==> src/rtl/ring_token_ctrl_pkg.sv <==
// Shared types and constants for the ring token sequencer.
// Default ring geometry, sequencer states and the token-count legality rule.
package ring_token_ctrl_pkg;

  localparam int DEF_NSTAGE = 8;
  localparam int MAXTOK     = DEF_NSTAGE - 1;
  localparam int INFW       = $clog2(DEF_NSTAGE);

  typedef enum logic [2:0] {
    ST_IDLE,
    ST_INJECT,
    ST_RUN,
    ST_DRAIN,
    ST_FIN
  } state_e;

  // A ring of n stages can hold at most n-1 tokens and needs at least one.
  function automatic logic tokens_legal(input int unsigned tok, input int unsigned maxtok);
    return (tok != 0) && (tok <= maxtok);
  endfunction

endpackage

==> src/rtl/ring_token_ctrl_sync.sv <==
// Multi-flop synchronizer for one asynchronous ring-side level.
// The chain clears with the ring so both sides restart at phase 0.
module ring_sync #(
  parameter int SYNC = 2
) (
  input  logic clk_i,
  input  logic rst_ni,
  input  logic d_i,
  output logic q_o
);

  logic [SYNC-1:0] chain_q;

  always_ff @(posedge clk_i or negedge rst_ni) begin
    if (!rst_ni) begin
      chain_q <= '0;
    end else begin
      chain_q <= {chain_q[SYNC-2:0], d_i};
    end
  end

  assign q_o = chain_q[SYNC-1];

endmodule

==> src/rtl/ring_token_ctrl.sv <==
// Sequencer that closes a self-timed ring, injects tokens, relays and counts
// returns, then drains; a watchdog aborts when the ring stops handshaking.
module ring_token_ctrl
  import ring_token_ctrl_pkg::*;
#(
  parameter int NSTAGE = DEF_NSTAGE,
  parameter int CNTW   = 16,
  parameter int TMOW   = 12,
  parameter int SYNC   = 2
) (
  input  logic                      clk_i,
  input  logic                      rst_ni,
  input  logic                      start_i,
  input  logic                      stop_i,
  input  logic [$clog2(NSTAGE)-1:0] tokens_i,
  input  logic [CNTW-1:0]           ret_limit_i,
  output logic                      tx_req_o,
  input  logic                      tx_ack_i,
  input  logic                      rx_req_i,
  output logic                      rx_ack_o,
  output logic                      ring_en_o,
  output logic                      busy_o,
  output logic                      done_o,
  output logic                      err_o,
  output logic [CNTW-1:0]           ret_cnt_o
);

  localparam int TW = $clog2(NSTAGE);

  state_e          state_q, state_d;
  logic            tx_req_q, tx_req_d;
  logic            rx_ack_q, rx_ack_d;
  logic            err_q, err_d;
  logic [CNTW-1:0] ret_cnt_q, ret_cnt_d;
  logic [TW-1:0]   inflight_q, inflight_d;
  logic [TW-1:0]   tok_q, tok_d;
  logic [CNTW-1:0] lim_q, lim_d;
  logic [TMOW-1:0] wdog_q, wdog_d;
  logic            ring_en_q, busy_q, done_q;
  logic            tx_ack_p_q, rx_req_p_q;

  logic tx_ack_s, rx_req_s;
  logic tx_pend, arrive, hs_evt, active, tok_ok;

  ring_sync #(.SYNC(SYNC)) u_sync_tx_ack (
    .clk_i  (clk_i),
    .rst_ni (rst_ni),
    .d_i    (tx_ack_i),
    .q_o    (tx_ack_s)
  );

  ring_sync #(.SYNC(SYNC)) u_sync_rx_req (
    .clk_i  (clk_i),
    .rst_ni (rst_ni),
    .d_i    (rx_req_i),
    .q_o    (rx_req_s)
  );

  assign tx_pend = (tx_req_q != tx_ack_s);
  assign arrive  = (rx_req_s != rx_ack_q);
  assign hs_evt  = (tx_ack_s != tx_ack_p_q) || (rx_req_s != rx_req_p_q);
  assign active  = (state_q == ST_INJECT) || (state_q == ST_RUN) || (state_q == ST_DRAIN);
  assign tok_ok  = tokens_legal(32'(tokens_i), 32'(NSTAGE - 1));

  always_comb begin
    state_d    = state_q;
    tx_req_d   = tx_req_q;
    rx_ack_d   = rx_ack_q;
    err_d      = err_q;
    ret_cnt_d  = ret_cnt_q;
    inflight_d = inflight_q;
    tok_d      = tok_q;
    lim_d      = lim_q;
    wdog_d     = (active && !hs_evt) ? wdog_q + 1'b1 : '0;

    // Timeout abandons the run with the handshake phases left where they are.
    if (active && (wdog_q == '1)) begin
      state_d = ST_IDLE;
      err_d   = 1'b1;
      wdog_d  = '0;
    end else begin
      case (state_q)
        ST_IDLE: begin
          if (start_i) begin
            if (tok_ok) begin
              state_d    = ST_INJECT;
              ret_cnt_d  = '0;
              err_d      = 1'b0;
              inflight_d = '0;
              wdog_d     = '0;
              tok_d      = tokens_i;
              lim_d      = ret_limit_i;
            end else begin
              err_d = 1'b1;
            end
          end
        end
        ST_INJECT: begin
          if (stop_i) begin
            state_d = ST_DRAIN;
          end else if (!tx_pend) begin
            tx_req_d   = ~tx_req_q;
            inflight_d = inflight_q + 1'b1;
            if (inflight_d == tok_q) begin
              state_d = (lim_q == '0) ? ST_DRAIN : ST_RUN;
            end
          end
        end
        ST_RUN: begin
          // A returning token is held until the first stage can take it again.
          if (arrive && !tx_pend) begin
            rx_ack_d  = ~rx_ack_q;
            tx_req_d  = ~tx_req_q;
            ret_cnt_d = (ret_cnt_q == '1) ? ret_cnt_q : ret_cnt_q + 1'b1;
          end
          if (stop_i || (ret_cnt_d >= lim_q)) begin
            state_d = ST_DRAIN;
          end
        end
        ST_DRAIN: begin
          if (arrive) begin
            rx_ack_d   = ~rx_ack_q;
            inflight_d = inflight_q - 1'b1;
          end
          if ((inflight_q == '0) && !tx_pend) begin
            state_d = ST_FIN;
          end
        end
        ST_FIN: begin
          state_d = ST_IDLE;
        end
        default: begin
          state_d = ST_IDLE;
        end
      endcase
    end
  end

  always_ff @(posedge clk_i or negedge rst_ni) begin
    if (!rst_ni) begin
      state_q    <= ST_IDLE;
      tx_req_q   <= 1'b0;
      rx_ack_q   <= 1'b0;
      err_q      <= 1'b0;
      ret_cnt_q  <= '0;
      inflight_q <= '0;
      tok_q      <= '0;
      lim_q      <= '0;
      wdog_q     <= '0;
      ring_en_q  <= 1'b0;
      busy_q     <= 1'b0;
      done_q     <= 1'b0;
      tx_ack_p_q <= 1'b0;
      rx_req_p_q <= 1'b0;
    end else begin
      state_q    <= state_d;
      tx_req_q   <= tx_req_d;
      rx_ack_q   <= rx_ack_d;
      err_q      <= err_d;
      ret_cnt_q  <= ret_cnt_d;
      inflight_q <= inflight_d;
      tok_q      <= tok_d;
      lim_q      <= lim_d;
      wdog_q     <= wdog_d;
      ring_en_q  <= (state_d == ST_INJECT) || (state_d == ST_RUN) || (state_d == ST_DRAIN);
      busy_q     <= (state_d != ST_IDLE);
      done_q     <= (state_d == ST_FIN);
      tx_ack_p_q <= tx_ack_s;
      rx_req_p_q <= rx_req_s;
    end
  end

  assign tx_req_o  = tx_req_q;
  assign rx_ack_o  = rx_ack_q;
  assign ring_en_o = ring_en_q;
  assign busy_o    = busy_q;
  assign done_o    = done_q;
  assign err_o     = err_q;
  assign ret_cnt_o = ret_cnt_q;

endmodule
==> config.mk <==
export PLATFORM = ihp-sg13g2
export DESIGN_NAME = ring_token_ctrl
export DESIGN_NICKNAME = d
export VERILOG_FILES = /design/src/rtl/ring_token_ctrl_pkg.sv /design/src/rtl/ring_token_ctrl_sync.sv /design/src/rtl/ring_token_ctrl.sv
export SDC_FILE = /design/constraint.sdc
export NUM_CORES = 1
export LEC_CHECK = 0
export BUFFER_PORTS_ARGS = -buffer_cell sg13g2_buf_4
export CAP_MARGIN = 20
export CELL_PAD_IN_SITES_DETAIL_PLACEMENT = 0
export CELL_PAD_IN_SITES_GLOBAL_PLACEMENT = 1
export CORE_MARGIN = 25
export CORE_UTILIZATION = 43
export DETAILED_ROUTE_END_ITERATION = 8
export PLACE_DENSITY_LB_ADDON = 0.1
export SETUP_SLACK_MARGIN = 0.4
export SLEW_MARGIN = 0
export SYNTH_ARGS = -nofsm -noshare
export SYNTH_HDL_FRONTEND = slang
export SYNTH_HIERARCHICAL = 1
export SYNTH_SLANG_ARGS = --single-unit
==> constraint.sdc <==
create_clock -name clk_i -period 1.45 [get_ports clk_i]
set_input_delay 0.29 -clock clk_i [delete_from_list [all_inputs] [get_ports clk_i]]
set_output_delay 0.29 -clock clk_i [all_outputs]
set_load 0.01 [all_outputs]
==> ihp-sg13g2_excerpts/config.mk <==
# Some lines of ihp-sg13g2/config.mk
# A value set with ?= is a default, which the design's own settings replace.
export DONT_USE_CELLS += \
sg13g2_lgcp_1 \
sg13g2_sighold \
sg13g2_slgcp_1 \
sg13g2_dfrbp_2
export IO_PLACER_V ?= Metal2
export IO_PLACER_H ?= Metal3
export CORE_MARGIN ?= 17.5
export PLACE_DENSITY ?= 0.65
export MIN_ROUTING_LAYER    ?= Metal2
export MAX_ROUTING_LAYER    ?= Metal5
==> ihp-sg13g2_excerpts/tech.lef <==
# Some lines of ihp-sg13g2/lef/sg13g2_tech.lef
LAYER Metal1
  TYPE ROUTING ;
  DIRECTION HORIZONTAL ;
  PITCH 0.42 ;
  WIDTH 0.16 ;
END Metal1
LAYER Metal2
  TYPE ROUTING ;
  DIRECTION VERTICAL ;
  PITCH 0.48 ;
  WIDTH 0.20 ;
END Metal2
LAYER Metal3
  TYPE ROUTING ;
  DIRECTION HORIZONTAL ;
  PITCH 0.42 ;
  WIDTH 0.20 ;
END Metal3
LAYER Metal4
  TYPE ROUTING ;
  DIRECTION VERTICAL ;
  PITCH 0.48 ;
  WIDTH 0.20 ;
END Metal4
LAYER Metal5
  TYPE ROUTING ;
  DIRECTION HORIZONTAL ;
  PITCH 0.42 ;
  WIDTH 0.20 ;
END Metal5
# Some lines of ihp-sg13g2/lef/sg13g2_stdcell.lef
SITE CoreSite
  CLASS CORE ;
  SIZE 0.48 BY 3.78 ;
END CoreSite
==> ihp-sg13g2_excerpts/setRC.tcl <==
# Some lines of ihp-sg13g2/setRC.tcl
# kohm/um and pF/um, for estimates until the routed wires are extracted.
set_layer_rc -layer Metal2 -resistance 2.53519E-03 -capacitance 1.69121E-04
set_layer_rc -layer Metal3 -resistance 1.54329E-03 -capacitance 1.82832E-04
set_layer_rc -layer Metal4 -resistance 6.31424E-04 -capacitance 1.66454E-04
set_layer_rc -layer Metal5 -resistance 6.84051E-04 -capacitance 8.57431E-05
set_wire_rc -signal -resistance 2.07259E-03 -capacitance 1.73072E-04
set_wire_rc -clock -resistance 2.48603E-03 -capacitance 1.44812E-04
==> ihp-sg13g2_excerpts/cells.lib <==
/* Parts of the Liberty data used for synthesis and timing (excerpt, values as in the source). It
   holds, for a selection of cell families, the type with the most instances after synthesis (run
   1). Some cells of the worst setup path after synthesis (run 1) are included. Delay tables are
   given for some arcs of that path, cut to the rows and columns near its slews and loads. Where
   several tables fit an arc's edges, the slowest sets its delay; tables that set no delay on this
   path are left out. Other cells, attributes and tables are omitted. */
/* ihp-sg13g2/lib/sg13g2_stdcell_typ_1p20V_25C.lib */
library (sg13g2_stdcell_typ_1p20V_25C) {
  delay_model : table_lookup;
  capacitive_load_unit (1,pf);
  leakage_power_unit : "1pW";
  time_unit : "1ns";
  voltage_unit : "1V";
  input_threshold_pct_fall : 50;
  input_threshold_pct_rise : 50;
  nom_temperature : 25;
  nom_voltage : 1.2;
  output_threshold_pct_fall : 50;
  output_threshold_pct_rise : 50;
  slew_lower_threshold_pct_fall : 20;
  slew_lower_threshold_pct_rise : 20;
  slew_upper_threshold_pct_fall : 80;
  slew_upper_threshold_pct_rise : 80;
  operating_conditions (sg13g2_stdcell_typ_1p20V_25C) {
    process : 1;
    temperature : 25;
    voltage : 1.2;
  }
  lu_table_template (TIMING_DELAY_7x7ds1) {
    variable_1 : input_net_transition;
    variable_2 : total_output_net_capacitance;
  }
  cell (sg13g2_a21oi_1) {
    area : 9.072;
    cell_leakage_power : 114.477;
    pin (Y) {
      direction : "output";
      function : "!((A1*A2)+B1)";
      max_capacitance : 0.3;
    }
    pin (A1) {
      direction : "input";
      capacitance : 0.00301392;
      rise_capacitance : 0.00298592;
      fall_capacitance : 0.00304192;
    }
    pin (A2) {
      direction : "input";
      capacitance : 0.00304949;
      rise_capacitance : 0.00309582;
      fall_capacitance : 0.00300316;
    }
    pin (B1) {
      direction : "input";
      capacitance : 0.00287829;
      rise_capacitance : 0.0029488;
      fall_capacitance : 0.00280779;
    }
  }
  cell (sg13g2_a221oi_1) {
    area : 14.5152;
    pin (Y) {
      direction : "output";
      function : "!((A1*A2)+(B1*B2)+C1)";
      max_capacitance : 0.3;
      timing () {
        related_pin : "A1";
        timing_sense : negative_unate;
        timing_type : combinational;
        when : "(A2 * B1 * !B2 * !C1)";
        cell_rise (TIMING_DELAY_7x7ds1) {
          index_1 ("0.0186, 0.0966");
          index_2 ("0.001, 0.0234");
          values ( \
            "0.10679, 0.30735", \
            "0.135137, 0.3378" \
          );
        }
      }
    }
    pin (A1) {
      direction : "input";
      capacitance : 0.00296655;
      rise_capacitance : 0.00294125;
      fall_capacitance : 0.00299185;
    }
    pin (A2) {
      direction : "input";
      capacitance : 0.00300247;
      rise_capacitance : 0.00305076;
      fall_capacitance : 0.00295419;
    }
    pin (B1) {
      direction : "input";
      capacitance : 0.00292453;
      rise_capacitance : 0.00291621;
      fall_capacitance : 0.00293285;
    }
    pin (B2) {
      direction : "input";
      capacitance : 0.00302059;
      rise_capacitance : 0.00308525;
      fall_capacitance : 0.00295594;
    }
    pin (C1) {
      direction : "input";
      capacitance : 0.0028559;
      rise_capacitance : 0.00293337;
      fall_capacitance : 0.00277843;
    }
  }
  cell (sg13g2_buf_4) {
    area : 14.5152;
    pin (X) {
      direction : "output";
      function : "A";
      max_capacitance : 1.2;
      timing () {
        related_pin : "A";
        timing_sense : positive_unate;
        timing_type : combinational;
        cell_fall (TIMING_DELAY_7x7ds1) {
          index_1 ("0.0186, 0.0966");
          index_2 ("0.001, 0.0936");
          values ( \
            "0.0624446, 0.126646", \
            "0.0998451, 0.165055" \
          );
        }
      }
    }
    pin (A) {
      direction : "input";
      capacitance : 0.00370215;
      rise_capacitance : 0.0038592;
      fall_capacitance : 0.00354511;
    }
  }
  cell (sg13g2_dfrbpq_1) {
    area : 48.9888;
    cell_leakage_power : 510.516;
    pin (Q) {
      direction : "output";
      function : "IQ";
      max_capacitance : 0.3;
      timing () {
        related_pin : "CLK";
        timing_sense : non_unate;
        timing_type : rising_edge;
        cell_rise (TIMING_DELAY_7x7ds1) {
          index_1 ("0.0186, 0.0966, 0.174");
          index_2 ("0.0234, 0.039");
          values ( \
            "0.221556, 0.264872", \
            "0.259702, 0.303134", \
            "0.28525, 0.328671" \
          );
        }
      }
    }
    pin (CLK) {
      direction : "input";
      capacitance : 0.00276968;
      rise_capacitance : 0.00296935;
      fall_capacitance : 0.00253673;
    }
    pin (D) {
      direction : "input";
      capacitance : 0.00141962;
      rise_capacitance : 0.00140953;
      fall_capacitance : 0.00142972;
    }
    pin (RESET_B) {
      direction : "input";
      capacitance : 0.00508666;
      rise_capacitance : 0.00509659;
      fall_capacitance : 0.00507838;
    }
    ff (IQ,IQN) {
      clear : "RESET_B'";
      clocked_on : "CLK";
      next_state : "D";
    }
  }
  cell (sg13g2_nand2_1) {
    area : 7.2576;
    cell_leakage_power : 81.2456;
    pin (Y) {
      direction : "output";
      function : "!(A*B)";
      max_capacitance : 0.3;
    }
    pin (A) {
      direction : "input";
      capacitance : 0.00288593;
      rise_capacitance : 0.00292764;
      fall_capacitance : 0.00284422;
    }
    pin (B) {
      direction : "input";
      capacitance : 0.00297812;
      rise_capacitance : 0.00309603;
      fall_capacitance : 0.0028602;
    }
  }
  cell (sg13g2_nand4_1) {
    area : 10.8864;
    pin (Y) {
      direction : "output";
      function : "!(A*B*C*D)";
      max_capacitance : 0.3;
      timing () {
        related_pin : "A";
        timing_sense : negative_unate;
        timing_type : combinational;
        cell_fall (TIMING_DELAY_7x7ds1) {
          index_1 ("0.0186, 0.0966");
          index_2 ("0.001, 0.0234");
          values ( \
            "0.0571422, 0.23621", \
            "0.0832838, 0.269501" \
          );
        }
      }
    }
    pin (A) {
      direction : "input";
      capacitance : 0.00287103;
      rise_capacitance : 0.00290247;
      fall_capacitance : 0.00283958;
    }
    pin (B) {
      direction : "input";
      capacitance : 0.00301034;
      rise_capacitance : 0.00310698;
      fall_capacitance : 0.00291369;
    }
    pin (C) {
      direction : "input";
      capacitance : 0.00302907;
      rise_capacitance : 0.00313842;
      fall_capacitance : 0.00291972;
    }
    pin (D) {
      direction : "input";
      capacitance : 0.00299934;
      rise_capacitance : 0.00312127;
      fall_capacitance : 0.00287742;
    }
  }
  cell (sg13g2_nor2_1) {
    area : 7.2576;
    cell_leakage_power : 82.9235;
    pin (Y) {
      direction : "output";
      function : "!(A+B)";
      max_capacitance : 0.3;
    }
    pin (A) {
      direction : "input";
      capacitance : 0.00304068;
      rise_capacitance : 0.00301218;
      fall_capacitance : 0.00306918;
    }
    pin (B) {
      direction : "input";
      capacitance : 0.00291906;
      rise_capacitance : 0.00299277;
      fall_capacitance : 0.00284534;
    }
  }
  cell (sg13g2_o21ai_1) {
    area : 9.072;
    cell_leakage_power : 126.64;
    pin (Y) {
      direction : "output";
      function : "!((A1+A2)*B1)";
      max_capacitance : 0.3;
    }
    pin (A1) {
      direction : "input";
      capacitance : 0.00337155;
      rise_capacitance : 0.00346418;
      fall_capacitance : 0.00327892;
    }
    pin (A2) {
      direction : "input";
      capacitance : 0.0033406;
      rise_capacitance : 0.00352754;
      fall_capacitance : 0.00315366;
    }
    pin (B1) {
      direction : "input";
      capacitance : 0.00320963;
      rise_capacitance : 0.00329962;
      fall_capacitance : 0.00311964;
    }
  }
  cell (sg13g2_or3_1) {
    area : 12.7008;
    pin (X) {
      direction : "output";
      function : "(A+B+C)";
      max_capacitance : 0.3;
      timing () {
        related_pin : "A";
        timing_sense : positive_unate;
        timing_type : combinational;
        cell_rise (TIMING_DELAY_7x7ds1) {
          index_1 ("0.174, 0.3294");
          index_2 ("0.001, 0.0234");
          values ( \
            "0.133239, 0.202366", \
            "0.174046, 0.245745" \
          );
        }
      }
    }
    pin (A) {
      direction : "input";
      capacitance : 0.00259423;
      rise_capacitance : 0.00260481;
      fall_capacitance : 0.00258366;
    }
    pin (B) {
      direction : "input";
      capacitance : 0.00252763;
      rise_capacitance : 0.00256438;
      fall_capacitance : 0.00249088;
    }
    pin (C) {
      direction : "input";
      capacitance : 0.00240308;
      rise_capacitance : 0.00249939;
      fall_capacitance : 0.00230678;
    }
  }
}
== Word-level counts from Yosys, hierarchy flattened ==
Index checks and enable logic that the tools add are counted.
Storage, ports and cells
  memory bits (writable): 0
  bits in latches: 0
  ROM bits: 0
  memories: 0
  register bits: 65
  bits of input ports: 25
Operators by class
  eq/ne operators: 20
  muxes and demuxes: 39
  $add $sub $neg: 4
  $mul: 0
  reductions and logical operators: 29
  bitwise logic cells: 3
  shift-type cells: 0
  div/mod/pow operators: 0
  $lt $le $gt $ge: 1
Operators by type and width (number)
  two-way mux 16 bit: 6
  two-way mux 12 bit: 5
  two-way mux 3 bit: 13
  one-hot mux 16 bit (2 select lines): 1
  adder 16 x 1 -> 16 bit (second input constant): 1
  equality test 16 bit (second input constant): 1
  greater-or-equal comparator 16 bit: 1
  logical NOT 16 bit: 1
  adder 12 x 1 -> 12 bit (second input constant): 1
  equality test 12 bit (second input constant): 1
  equality test 3 x 2 -> 1 bit (second input constant): 4
  one-hot mux 3 bit (4 select lines): 1
  AND reduction 4 bit: 3
  two-way mux 1 bit: 10
  != test 2 bit (second input constant): 5
  nonzero test 2 bit: 5
  one-hot mux 3 bit (3 select lines): 1
  nonzero test 3 bit: 3
  AND reduction 7 bit: 1
  equality test 3 x 1 -> 1 bit (second input constant): 2
  logical NOT 3 bit: 2
  logical OR 1 bit: 6
  AND reduction 5 bit: 1
  logical AND 1 bit: 4
  10 further kinds: 17

== Logic depth before layout (Yosys ltp) ==
Gate-level depths: netlist (run 1).
  depth in word-level cells: 14
  mapped depth: 11
  gate-level depth less buffers: 8

== Cells and area by module ==
Netlist (run 1), hierarchy kept.
By module, submodules not included
  ring_token_ctrl: times used 1, sequential area each 2939.3 µm², area an instance 7456.7 µm², cells an instance 484
  ring_sync: times used 2, sequential area each 98.0 µm², area an instance 98.0 µm², cells an instance 2

== Worst setup path after synthesis (run 1) ==
No wires, ideal clock.
  path kind: register to register
  start: register ret_cnt_q[3] (netlist: ret_cnt_o[3])
  end: register state_q[0]
  data required time: 1.323 ns
  arrival: 1.460 ns
  path buffers: 2
  slack: -0.137 ns
  clock period less this slack: 1.587 ns
  library setup time: 0.127 ns
  cell stages (with the launch flop): 11
  cells stage by stage: dfrbpq_1 buf_16 nand4_1 buf_4 nor4_2 or3_1 nand4_1 a221oi_1 or4_1 a21oi_2 o21ai_1
Between the ends
  word-level cells in the longest chain between the ends: 10
  elaborated cells between the ends (all ways): 11
  classes of those cells: add/sub (1); order compare (1); eq/ne (1); mux (7); reduce/logical (1)
RTL lines
  start, declared: line ring_token_ctrl.sv:34  | logic [CNTW-1:0] ret_cnt_q, ret_cnt_d;
  start signal, assigned: line ring_token_ctrl.sv:160  | ret_cnt_q <= ret_cnt_d;
  adder 16 x 1 -> 16 bit / equality test 16 bit (equally long branches): line ring_token_ctrl.sv:114  | ret_cnt_d = (ret_cnt_q == '1) ? ret_cnt_q : ret_cnt_q + 1'b1;
  two-way mux 16 bit: line ring_token_ctrl.sv:114
  two-way mux 16 bit *: line ring_token_ctrl.sv:111  | if (arrive && !tx_pend) begin
  two-way mux 16 bit *: line ring_token_ctrl.sv:82  | case (state_q)
  two-way mux 16 bit *: line ring_token_ctrl.sv:77  | if (active && (wdog_q == '1)) begin
  greater-or-equal comparator 16 bit *: line ring_token_ctrl.sv:116  | if (stop_i || (ret_cnt_d >= lim_q)) begin
  logical OR 1 bit *: line ring_token_ctrl.sv:116
  two-way mux 3 bit *: line ring_token_ctrl.sv:116
  one-hot mux 3 bit (4 select lines) *: line ring_token_ctrl.sv:82
  two-way mux 3 bit *: line ring_token_ctrl.sv:77
  net state_d[0]: line ring_token_ctrl.sv:30  | state_e state_q, state_d;
  end signal, assigned: line ring_token_ctrl.sv:156  | state_q <= state_d;
  end, declared: line ring_token_ctrl.sv:30
Mark *: on every way through the listed nets, which the timed path passes. The rest lies on a longest branch. The select of a mux whose other input is x is not followed.
A chain may end at the register's enable or synchronous reset.

== Worst setup path after layout (run 1) ==
  start: register rx_ack_q (netlist: rx_ack_o)
  end: register state_q[0]
Between the ends
  word-level cells in the longest chain between the ends: 10
RTL lines
  start, declared: line ring_token_ctrl.sv:32  | logic rx_ack_q, rx_ack_d;
  start signal, assigned: line ring_token_ctrl.sv:158  | rx_ack_q <= rx_ack_d;
  != test 1 bit: line ring_token_ctrl.sv:60  | assign arrive = (rx_req_s != rx_ack_q);
  logical AND 1 bit: line ring_token_ctrl.sv:111
  two-way mux 16 bit: line ring_token_ctrl.sv:111
  two-way mux 16 bit: line ring_token_ctrl.sv:82
  two-way mux 16 bit: line ring_token_ctrl.sv:77
  greater-or-equal comparator 16 bit: line ring_token_ctrl.sv:116
  logical OR 1 bit: line ring_token_ctrl.sv:116
  two-way mux 3 bit: line ring_token_ctrl.sv:116
  one-hot mux 3 bit (4 select lines): line ring_token_ctrl.sv:82
  two-way mux 3 bit: line ring_token_ctrl.sv:77
  net state_d[0]: line ring_token_ctrl.sv:30
The timed path passes the listed nets, and every way through them passes these cells. The select of a mux whose other input is x is not followed.

== The excerpt's cells in the synthesized netlist (run 1) ==
Cells by type
  dfrbpq_1: number 64, total area 3135.3 µm²
  o21ai_1: number 49, total area 444.5 µm²
  nand2_1: number 42, total area 304.8 µm²
  nor2_1: number 40, total area 290.3 µm²
  a21oi_1: number 35, total area 317.5 µm²
  nand4_1: number 22, total area 239.5 µm²
  a221oi_1: number 5, total area 72.6 µm²
  buf_4: number 5, total area 72.6 µm²
  or3_1: number 2, total area 25.4 µm²
  types not in the excerpt (28): number 224, total area 2750.2 µm²
  all cells: number 488, total area 7652.7 µm²

== Cell delays on the worst setup path before layout (run 1) ==
No wires, ideal clock.
Start of the path
  path kind: register to register
  launch clock arrival: 0.0000 ns
Arc by arc
  dfrbpq_1: timing arc CLK -> Q, transitions rise -> rise, input slew 0.0000 ns, fanout 2, load capacitance 0.0273 pF, cell delay 0.2234 ns, arrival at the output 0.2234 ns
  buf_16: timing arc A -> X, transitions rise -> rise, input slew 0.1189 ns, fanout 9, load capacitance 0.0288 pF, cell delay 0.1063 ns, arrival at the output 0.3297 ns
  nand4_1: timing arc C -> Y, transitions rise -> fall, input slew 0.0259 ns, fanout 1, load capacitance 0.0036 pF, cell delay 0.1018 ns, arrival at the output 0.4315 ns
  buf_4: timing arc A -> X, transitions fall -> fall, input slew 0.0797 ns, fanout 5, load capacitance 0.0202 pF, cell delay 0.1052 ns, arrival at the output 0.5367 ns
  nor4_2: timing arc A -> Y, transitions fall -> rise, input slew 0.0322 ns, fanout 9, load capacitance 0.0305 pF, cell delay 0.2928 ns, arrival at the output 0.8296 ns
  or3_1: timing arc A -> X, transitions rise -> rise, input slew 0.3161 ns, fanout 1, load capacitance 0.0029 pF, cell delay 0.1766 ns, arrival at the output 1.0062 ns
  nand4_1: timing arc A -> Y, transitions rise -> fall, input slew 0.0338 ns, fanout 1, load capacitance 0.0030 pF, cell delay 0.0783 ns, arrival at the output 1.0845 ns
  a221oi_1: timing arc A1 -> Y, transitions fall -> rise, input slew 0.0738 ns, fanout 1, load capacitance 0.0025 pF, cell delay 0.1405 ns, arrival at the output 1.2250 ns
  or4_1: timing arc C -> X, transitions rise -> rise, input slew 0.1024 ns, fanout 1, load capacitance 0.0058 pF, cell delay 0.1192 ns, arrival at the output 1.3441 ns
  a21oi_2: timing arc A1 -> Y, transitions rise -> fall, input slew 0.0387 ns, fanout 1, load capacitance 0.0032 pF, cell delay 0.0480 ns, arrival at the output 1.3921 ns
  o21ai_1: timing arc A2 -> Y, transitions fall -> rise, input slew 0.0361 ns, fanout 1, load capacitance 0.0014 pF, cell delay 0.0680 ns, arrival at the output 1.4601 ns
End of the path
  arrival: 1.4601 ns
  data required time: 1.3230 ns
  slack: -0.1372 ns

==> flow_summary.yaml, run 1 <==
critical_path:
  crit_path_max_fanout: 6
  cp_cell_sequence: "xor2_1 -> buf_2 -> nand3_1 -> buf_1 -> a221oi_1 -> and4_1 -> a221oi_1 -> or4_1 -> a21oi_2 -> o21ai_1"
  worst_setup_path_end_kind: "flop"
  cpMaxStageDelayCell: "a221oi_1"
  max_stage_delay_ns: 0.23
  cp-start-kind: "flop"
  r2r_start: "rx_ack_o"
  critPathBufInv: 2
  critPathArrivalTime_ns: 1.86
  ff2ff_setup_slack_ns: -0.19
  cpMostUsedCell: "a221oi_1"
  r2r-end: "state_q[0]"
  critPathTopFamily: "simple AND/OR/NAND/NOR gates"
  crit_cells: 10
  critPathRequiredTime_ns: 1.67
  reg2reg_depth: 10
  worstSetupPathType: "flop to flop"
drt:
  wl_metal2_um: 9118
  wl_per_cell_um: 25.61
  drtAntennaViolNets: 0
  viasPerCell: 5.937
  first_pass_iters: 5
  vias: 4352
  drt_iter0_markers: 224
  drt-total-wl_um: 18780
  metal3WireLength_um: 8910
  wl_metal4_um: 709
  drc_errors: 0
outcome:
  violations: "fanout limit, setup timing"
  status: "finished, violations left"
power:
  totalPowerFinal_mw: 7.887
  p_sw_mw: 2.232
  seqPwrFrac: 0.423
  cell_internal_pwr_mw: 5.655
  power_density_nw_per_um2: 715.9
  switching_share: 0.2830
  combPwrFrac: 0.385
  p_leak_nw: 470.1
  vdd_drop_max_mv: 12.92
  clock_power_share: 0.192
finish:
  final_common_cell: "buf_1"
  fin_util: 0.6447
  mostFrequentLayoutCells: "buf_1 (140), buf_8 (62), o21ai_1 (49)"
  syn_to_final_growth_pct: 43.95
  drive_above_1_share: 0.2838
  diodes: 0
  design_area_um2: 11020
  final_net_count: 746
  fillers: 897
synth:
  synth_seq_cells: 64
  synth_compound_area_frac: 0.1346
  ys_types: 37
  syn_area_um2: 7653
  yosysWarnings: 5
  synth-simple-area-share: 0.2523
  netlist_instances: 488
  ys_seq_area_frac: 0.4097
  synth_comb_area_leader: "simple AND/OR/NAND/NOR gates"
  avgSynthCellArea_um2: 15.68
  syn_nets: 513
  synth_xor_area_frac: 0.04552
  synthMuxAreaShare: 0.05453
grt:
  grt_overflow: 0
  grt_max_degree: 17
  grtUsageTotal: 0.07531
  grt_pass1_vias: 4353
  grt_pass1_wl_um: 28560
  antenna_found_initial: 0
clock_tree:
  cts_tree: "built"
  cts.path.max_buffers: 2
  clk_latency_ns: 0.34
  cts.sinks: 64
  path_clk_slew_ns: 0.03
  hold_buffers: 0
  clockRootBuffer: "buf_4"
  h-tree-depth: 4
  cts_made_buffers: 17
floorplan:
  initial_core_util: 0.4479
  taps: 0
  core_area_um2: 17090
  die_area_um2: 33640
  ios: 47
  num_rows: 34
  die_x_um: 183.4
  die_y_um: 183.4
sta:
  min_period_ns: 1.640
  rsz0062_at_grt: "true"
  finalWorstSetupSlack_ns: -0.1903
  finalCritPeriodShare: 1.131
  slew_headroom: 0.9054
  skew_ns: 0.009684
  hold_violations: 0
  setup_viol: 2
  clock.fmax_mhz: 609.7
  drv_fanout: 1
  tightest_slew_ns: 0.2372
  drv_slew: 0
  fin_tns_setup_ns: -0.2073
placed_design:
  io_buffers: 46
  gp_congestion: 0.5462
  post-dp-hpwl_um: 14200
  placed_area_um2: 9023
  dp_worst_setup_slack_ns: -0.2101
worst_hold_path:
  min_path_cells: 1
  hold_end: "u_sync_tx_ack/chain_q[0]"
  hold_start: "tx_ack_i"
  hp-class: "input port to flop"
job:
  max_cap_violations: 0
[how the worst max path moves through the flow]
stage / from / endpoint
after floorplan: ret_cnt_o[0] / state_q[0]
after global placement: u_sync_rx_req/chain_q[1] / state_q[0]
after detailed placement: u_sync_tx_ack/chain_q[1] / state_q[0]
after CTS: tx_req_o / state_q[0]
after global routing: rx_ack_o / state_q[0]
final: rx_ack_o / state_q[0]
[state kept, by name, indices dropped and copies added, names as in the netlist]
name and count:
busy_o 1, done_o 1, err_o 1, inflight_q 3, lim_q 16, ret_cnt_o 16
ring_en_o 1, rx_ack_o 1, rx_req_p_q 1, state_q 2, tok_q 3, tx_ack_p_q 1
tx_req_o 1, u_sync_rx_req/chain_q 2, u_sync_tx_ack/chain_q 2, wdog_q 12
[kinds of logic after synthesis]
family | after synthesis
AND/OR/NAND/NOR | 202
multiplexers | 23
AO/OA/AOI/OAI | 106
buffers and inverters | 69
flip-flops | 64
XOR/XNOR | 24
[stage by stage]
step | hold WS, ns | instances
finish | 0.04290 | 733
global route | 0.002957 | 733
CTS | 0.02405 | 711
detailed placement | 0.1887 | 653
global placement | 0.1896 | 653
floorplan | 0.1836 | 488
[cell usage after synthesis (all sizes together)]
| library cell | n | share of area |
|---|---|---|
| mux2 | 23 | 0.055 |
| nand3b | 4 | 0.0066 |
| or3 | 3 | 0.0052 |
| nand2b | 12 | 0.015 |
| nand3 | 14 | 0.017 |
| xor2 | 10 | 0.019 |
| xnor2 | 14 | 0.027 |
| a22oi | 12 | 0.017 |
| nand2 | 42 | 0.040 |
| a21oi | 36 | 0.043 |
| and2 | 8 | 0.0095 |
| a221oi | 5 | 0.0095 |
| nand4 | 22 | 0.031 |
| dfrbpq | 64 | 0.41 |
| and4 | 9 | 0.017 |
| o21ai | 49 | 0.058 |
| inv | 28 | 0.020 |
| nor2b | 6 | 0.0071 |
| buf | 41 | 0.083 |
| a21o | 4 | 0.0066 |
| nor3 | 13 | 0.017 |
| or2 | 9 | 0.011 |
| and3 | 4 | 0.0066 |
| nor4 | 12 | 0.024 |
| or4 | 3 | 0.0057 |
| nor2 | 41 | 0.039 |
[worst reg2reg max path, stage delays in order (launching register included)]
cell      delay, ns
dfrbpq_2       0.22
xor2_1         0.12
buf_2          0.12
nand3_1        0.12
buf_1          0.10
a221oi_1       0.23
and4_1         0.19
a221oi_1       0.08
or4_1          0.23
a21oi_2        0.07
o21ai_1        0.06
[power groups by stage]
stage          logic (mW)  clock network (mW)  registers, mW
2_1_floorplan        1.58                   0           3.20
3_3_place_gp         2.20                   0           3.34
3_5_place_dp         2.23                   0           3.35
4_1_cts              2.79                1.54           3.34
5_1_grt              3.27                1.63           3.40
6_report             3.03                1.51           3.34
[cell type report]
| type | instances | area (um2) | area share |
|---|---|---|---|
| clock buffer | 31 | 493.5 | 0.04480 |
| inverter | 28 | 152.4 | 0.01383 |
| multi-input combinational | 355 | 3857 | 0.3501 |
| sequential | 64 | 3172 | 0.2879 |
| timing repair buffer | 255 | 3342 | 0.3034 |
[routing by layer]
layer | track usage | vias up | share of wire
Metal4 | 0.001999 | 8 | 0.038
Metal5 | 0 | - | 0.0020
Metal1 | - | 2245 | -
Metal2 | 0.1747 | 1981 | 0.49
Metal3 | 0.1293 | 118 | 0.47
[repair_timing]
item | in CTS | in global routing
pin swaps | 32 | 22
endpoints found under the setup margin | 65 | 66
gates resized for setup | 104 | 56
setup buffers | 27 | 22
Power figures use the tool's default switching activity.
==> run 2, diff against run 1 <==
--- a/config.mk
+++ b/config.mk
@@ -14,6 +14,7 @@
 export DETAILED_ROUTE_END_ITERATION = 8
 export PLACE_DENSITY_LB_ADDON = 0.1
 export SETUP_SLACK_MARGIN = 0.4
+export SKIP_CTS_REPAIR_TIMING = 1
 export SLEW_MARGIN = 0
 export SYNTH_ARGS = -nofsm -noshare
 export SYNTH_HDL_FRONTEND = slang
==> run 2 against run 1 <==
  * Die area unchanged
  * Global-route usage fell by 0.21 points
  * Sequential power about the same
  * The flow still finishes with violations (fanout limit, setup timing)
  * Combinational power is 7.6% lower
  * Register-to-register slack got worse by 0.02 ns
  * Final cell count shrank 2.0%
  * Non-clock buffer count shrank 15
  * Clock skew is 0.0030 ns lower
  * Via count fell by 2.4%
==> flow_summary.yaml, run 2 (synthesis gave the netlist of run 1 again) <==
outcome:
  status: "finished, violations left"
  violations: "fanout limit, setup timing"
grt:
  antenna_found_initial: 0
  grt_pass1_wl_um: 27730
  grt_pass1_vias: 4254
  grt_max_degree: 17
  grtUsageTotal: 0.07318
  grt_overflow: 0
power:
  vdd_drop_max_mv: 13.02
  p_leak_nw: 482.0
  power_density_nw_per_um2: 715.7
  totalPowerFinal_mw: 7.660
critical_path:
  cp_cell_sequence: "buf_1 -> xor2_1 -> buf_8 -> buf_1 -> nor3_1 -> a221oi_1 -> and4_1 -> a221oi_1 -> or4_1 -> a21oi_2 -> o21ai_1"
  critPathRequiredTime_ns: 1.67
  worst_setup_path_end_kind: "flop"
  max_stage_delay_ns: 0.23
  cpMaxStageDelayCell: "a221oi_1"
  critPathArrivalTime_ns: 1.87
  critPathBufInv: 3
  worstSetupPathType: "flop to flop"
  critPathTopFamily: "simple AND/OR/NAND/NOR gates"
  crit_path_max_fanout: 7
  cp-start-kind: "flop"
floorplan:
  taps: 0
  die_area_um2: 33640
  ios: 47
  initial_core_util: 0.4479
  num_rows: 34
  die_y_um: 183.4
  die_x_um: 183.4
  core_area_um2: 17090
drt:
  drt-total-wl_um: 18380
  viasPerCell: 5.918
  first_pass_iters: 4
  drtAntennaViolNets: 0
  drc_errors: 0
  vias: 4249
  drt_iter0_markers: 231
  wl_per_cell_um: 25.60
placed_design:
  placed_area_um2: 9023
  gp_congestion: 0.5462
  io_buffers: 46
  dp.cells: 653
  post-dp-hpwl_um: 14200
sta:
  finalWorstSetupSlack_ns: -0.2063
  hold_slack_ns: 0.04122
  rsz0062_at_grt: "true"
  tightest_slew_ns: 0.2439
  drv_fanout: 1
  slew_headroom: 0.9027
  hold_violations: 0
  finalCritPeriodShare: 1.142
  clock.fmax_mhz: 603.8
  min_period_ns: 1.656
  drv_slew: 0
  skew_ns: 0.006647
  setup_viol: 3
clock_tree:
  cts.path.max_buffers: 2
  clockRootBuffer: "buf_4"
  clk_latency_ns: 0.34
  cts_tree: "built"
  path_clk_slew_ns: 0.04
  cts_made_buffers: 17
  cts.sinks: 64
  h-tree-depth: 4
finish:
  drive_above_1_share: 0.2730
  diodes: 0
  final_net_count: 731
  fillers: 926
  final_common_cell: "buf_1"
  syn_to_final_growth_pct: 39.85
  instances_no_fill: 718
  mostFrequentLayoutCells: "buf_1 (134), buf_8 (57), o21ai_1 (49)"
  design_area_um2: 10700
worst_hold_path:
  hp-class: "input port to flop"
job:
  max_cap_violations: 0
## run 2: per-stage QoR
stage	util	setup TNS [ns]	worst slack (ns)
after floorplan	-	-0.07280	-0.07232
after global placement	0.5280	-0.7644	-0.1916
after detailed placement	0.5280	-0.7785	-0.2101
after CTS	0.5569	-1.195	-0.2234
after global routing	0.6264	-2.439	-0.2657
final	0.6264	-0.3638	-0.2063
## run 2: path summary, 6_finish.rpt
path | startpoint | to | slack, ns | depth (start not counted)
min in group asynchronous | rst_ni | lim_q[14] | 0.15 | 1
max in group asynchronous | rst_ni | wdog_q[2] | 0.84 | 3
setup reg to reg | tx_req_o | state_q[0] | -0.21 | 11
hold reg to reg | u_sync_rx_req/chain_q[0] | u_sync_rx_req/chain_q[1] | 0.20 | 0
hold / removal | rx_req_i | u_sync_rx_req/chain_q[0] | 0.04 | 1
setup / recovery | tx_req_o | state_q[0] | -0.21 | 11
## run 2: power by group
| group | internal (mW) | switching, mW |
|---|---|---|
| sequential | 3.00 | 0.346 |
| clock | 0.939 | 0.571 |
| combinational | 1.53 | 1.27 |
## run 2: area by class of cell
| type | count | area (um2) | area share |
|---|---|---|---|
| Clock buffer | 31 | 493.5 | 0.04611 |
| Inverter | 28 | 152.4 | 0.01424 |
| Sequential cell | 64 | 3172 | 0.2963 |
| Timing Repair Buffer | 240 | 3041 | 0.2841 |
| Multi-Input combinational cell | 355 | 3845 | 0.3592 |
## run 2: metal layers
metal	GRT usage	wire (um)	vias to the layer above
Metal5	0	57	-
Metal3	0.1288	8822	106
Metal4	0.002399	604	4
Metal2	0.1652	8896	1920
Metal1	-	-	2219
==> run 3, diff against run 2 <==
--- a/config.mk
+++ b/config.mk
@@ -15,6 +15,7 @@
 export PLACE_DENSITY_LB_ADDON = 0.1
 export SETUP_SLACK_MARGIN = 0.4
 export SKIP_CTS_REPAIR_TIMING = 1
+export SKIP_LAST_GASP = 1
 export SLEW_MARGIN = 0
 export SYNTH_ARGS = -nofsm -noshare
 export SYNTH_HDL_FRONTEND = slang
==> run 3 against run 2 <==
  * The flow still finishes with violations (fanout limit, setup timing)
  * First-iteration DRC count rose by 6.5%
  * Via count about the same
  * Sequential cell count is the same
  * Non-clock buffer count stayed put
  * Clock skew up 0.0031 ns
  * Setup slack better by 0.0096 ns
  * Clock power about the same
  * Hold slack got worse by 0.0026 ns
  * Largest cell class unchanged
==> flow_summary.yaml, run 3 (synthesis gave the netlist of run 1 again) <==
outcome:
  status: "finished, violations left"
  violations: "fanout limit, setup timing"
sta:
  setup_viol: 3
  drv_fanout: 1
  clock.fmax_mhz: 607.3
  hold_violations: 0
  slew_headroom: 0.9030
  min_period_ns: 1.647
  finalWorstSetupSlack_ns: -0.1967
  rsz0062_at_grt: "true"
  skew_ns: 0.009782
  finalCritPeriodShare: 1.136
  tightest_slew_ns: 0.2432
  drv_slew: 0
grt:
  metal2_usage: 0.1652
  grtUsagemetal3: 0.1288
  grt_overflow: 0
  antenna_found_initial: 0
  busiest_layer: "Metal2"
  grt_pass1_wl_um: 27730
  grtUsageTotal: 0.07318
  grt_max_degree: 17
  grt.metal4_usage: 0.002399
  grt_pass1_vias: 4254
finish:
  syn_to_final_growth_pct: 36.98
  final_net_count: 731
  design_area_um2: 10480
  mostFrequentLayoutCells: "buf_1 (134), buf_8 (52), o21ai_1 (49)"
  fin_util: 0.6135
  instances_no_fill: 718
  final_common_cell: "buf_1"
  drive_above_1_share: 0.2716
  diodes: 0
worst_hold_path:
  hp-class: "input port to flop"
job:
  max_cap_violations: 0
floorplan:
  ios: 47
  num_rows: 34
  die_y_um: 183.4
  taps: 0
  die_area_um2: 33640
  die_x_um: 183.4
  core_area_um2: 17090
  initial_core_util: 0.4479
clock_tree:
  path_clk_slew_ns: 0.04
  clk_latency_ns: 0.34
  h-tree-depth: 4
  cts.path.max_buffers: 2
  cts_tree: "built"
  cts.sinks: 64
  cts_made_buffers: 17
  clockRootBuffer: "buf_4"
drt:
  vias: 4252
  drt_iter0_markers: 246
  wl_per_cell_um: 25.60
  wl_metal4_um: 687
  drc_errors: 0
  drtAntennaViolNets: 0
  wl_metal2_um: 8806
  first_pass_iters: 5
  metal3WireLength_um: 8869
  drt-total-wl_um: 18380
  viasPerCell: 5.922
power:
  p_leak_nw: 486.2
  vdd_drop_max_mv: 12.93
  power_density_nw_per_um2: 724.2
placed_design:
  dp_worst_setup_slack_ns: -0.2101
  post-dp-hpwl_um: 14200
  io_buffers: 46
  placed_area_um2: 9023
  dp.cells: 653
  gp_congestion: 0.5462
critical_path:
  worstSetupPathType: "flop to flop"
  cp-start-kind: "flop"
  worst_setup_path_end_kind: "flop"
  critPathArrivalTime_ns: 1.87
  crit_path_max_fanout: 7
  critPathRequiredTime_ns: 1.67
[run 3: final timing paths]
path / startpoint / to / slack (ns) / cells past startpoint
hold / removal: tx_ack_i / u_sync_tx_ack/chain_q[0] / 0.04 / 1
setup reg to reg: tx_req_o / state_q[0] / -0.20 / 11
setup / recovery: tx_req_o / state_q[0] / -0.20 / 11
hold reg to reg: u_sync_rx_req/chain_q[0] / u_sync_rx_req/chain_q[1] / 0.20 / 0
min in group asynchronous: rst_ni / lim_q[14] / 0.15 / 1
max in group asynchronous: rst_ni / wdog_q[2] / 0.83 / 3
[run 3: cell type report]
| type | count | area (um2) |
|---|---|---|
| Inverter | 28 | 152.4 |
| Sequential cell | 64 | 3172 |
| Timing Repair Buffer | 240 | 2825 |
| Fill cell | 946 | 6604 |
| Clock buffer | 31 | 493.5 |
| Multi-Input combinational cell | 355 | 3841 |
[run 3: metal layers]
metal | vias up | part of all wire
Metal1 | 2215 | -
Metal2 | 1914 | 0.48
Metal3 | 117 | 0.48
Metal4 | 6 | 0.037
Metal5 | - | 0.0010
[run 3: metrics by stage]
step	hold WS, ns	TNS, ns	total power, mW
floorplan	0.1836	-0.07280	4.780
global placement	0.1896	-0.7644	5.546
detailed placement	0.1887	-0.7785	5.578
CTS	0.02405	-1.195	7.115
global route	-0.003124	-2.503	8.018
finish	0.03863	-0.3530	7.592
[run 3: critical path: stages, from the launching register on]
cell	delay, ns
dfrbpq_2	0.20
buf_1	0.07
xor2_1	0.15
buf_8	0.12
buf_1	0.08
nor3_1	0.05
a221oi_1	0.23
and4_1	0.21
a221oi_1	0.08
or4_1	0.22
a21oi_2	0.07
o21ai_1	0.05
[run 3: power breakdown]
| part | internal, mW | total (mW) | switching [mW] |
|---|---|---|---|
| Sequential | 3.00 | 3.34 | 0.339 |
| Clock | 0.940 | 1.52 | 0.577 |
| Combinational | 1.47 | 2.74 | 1.27 |
| Total | 5.41 | 7.59 | 2.18 |
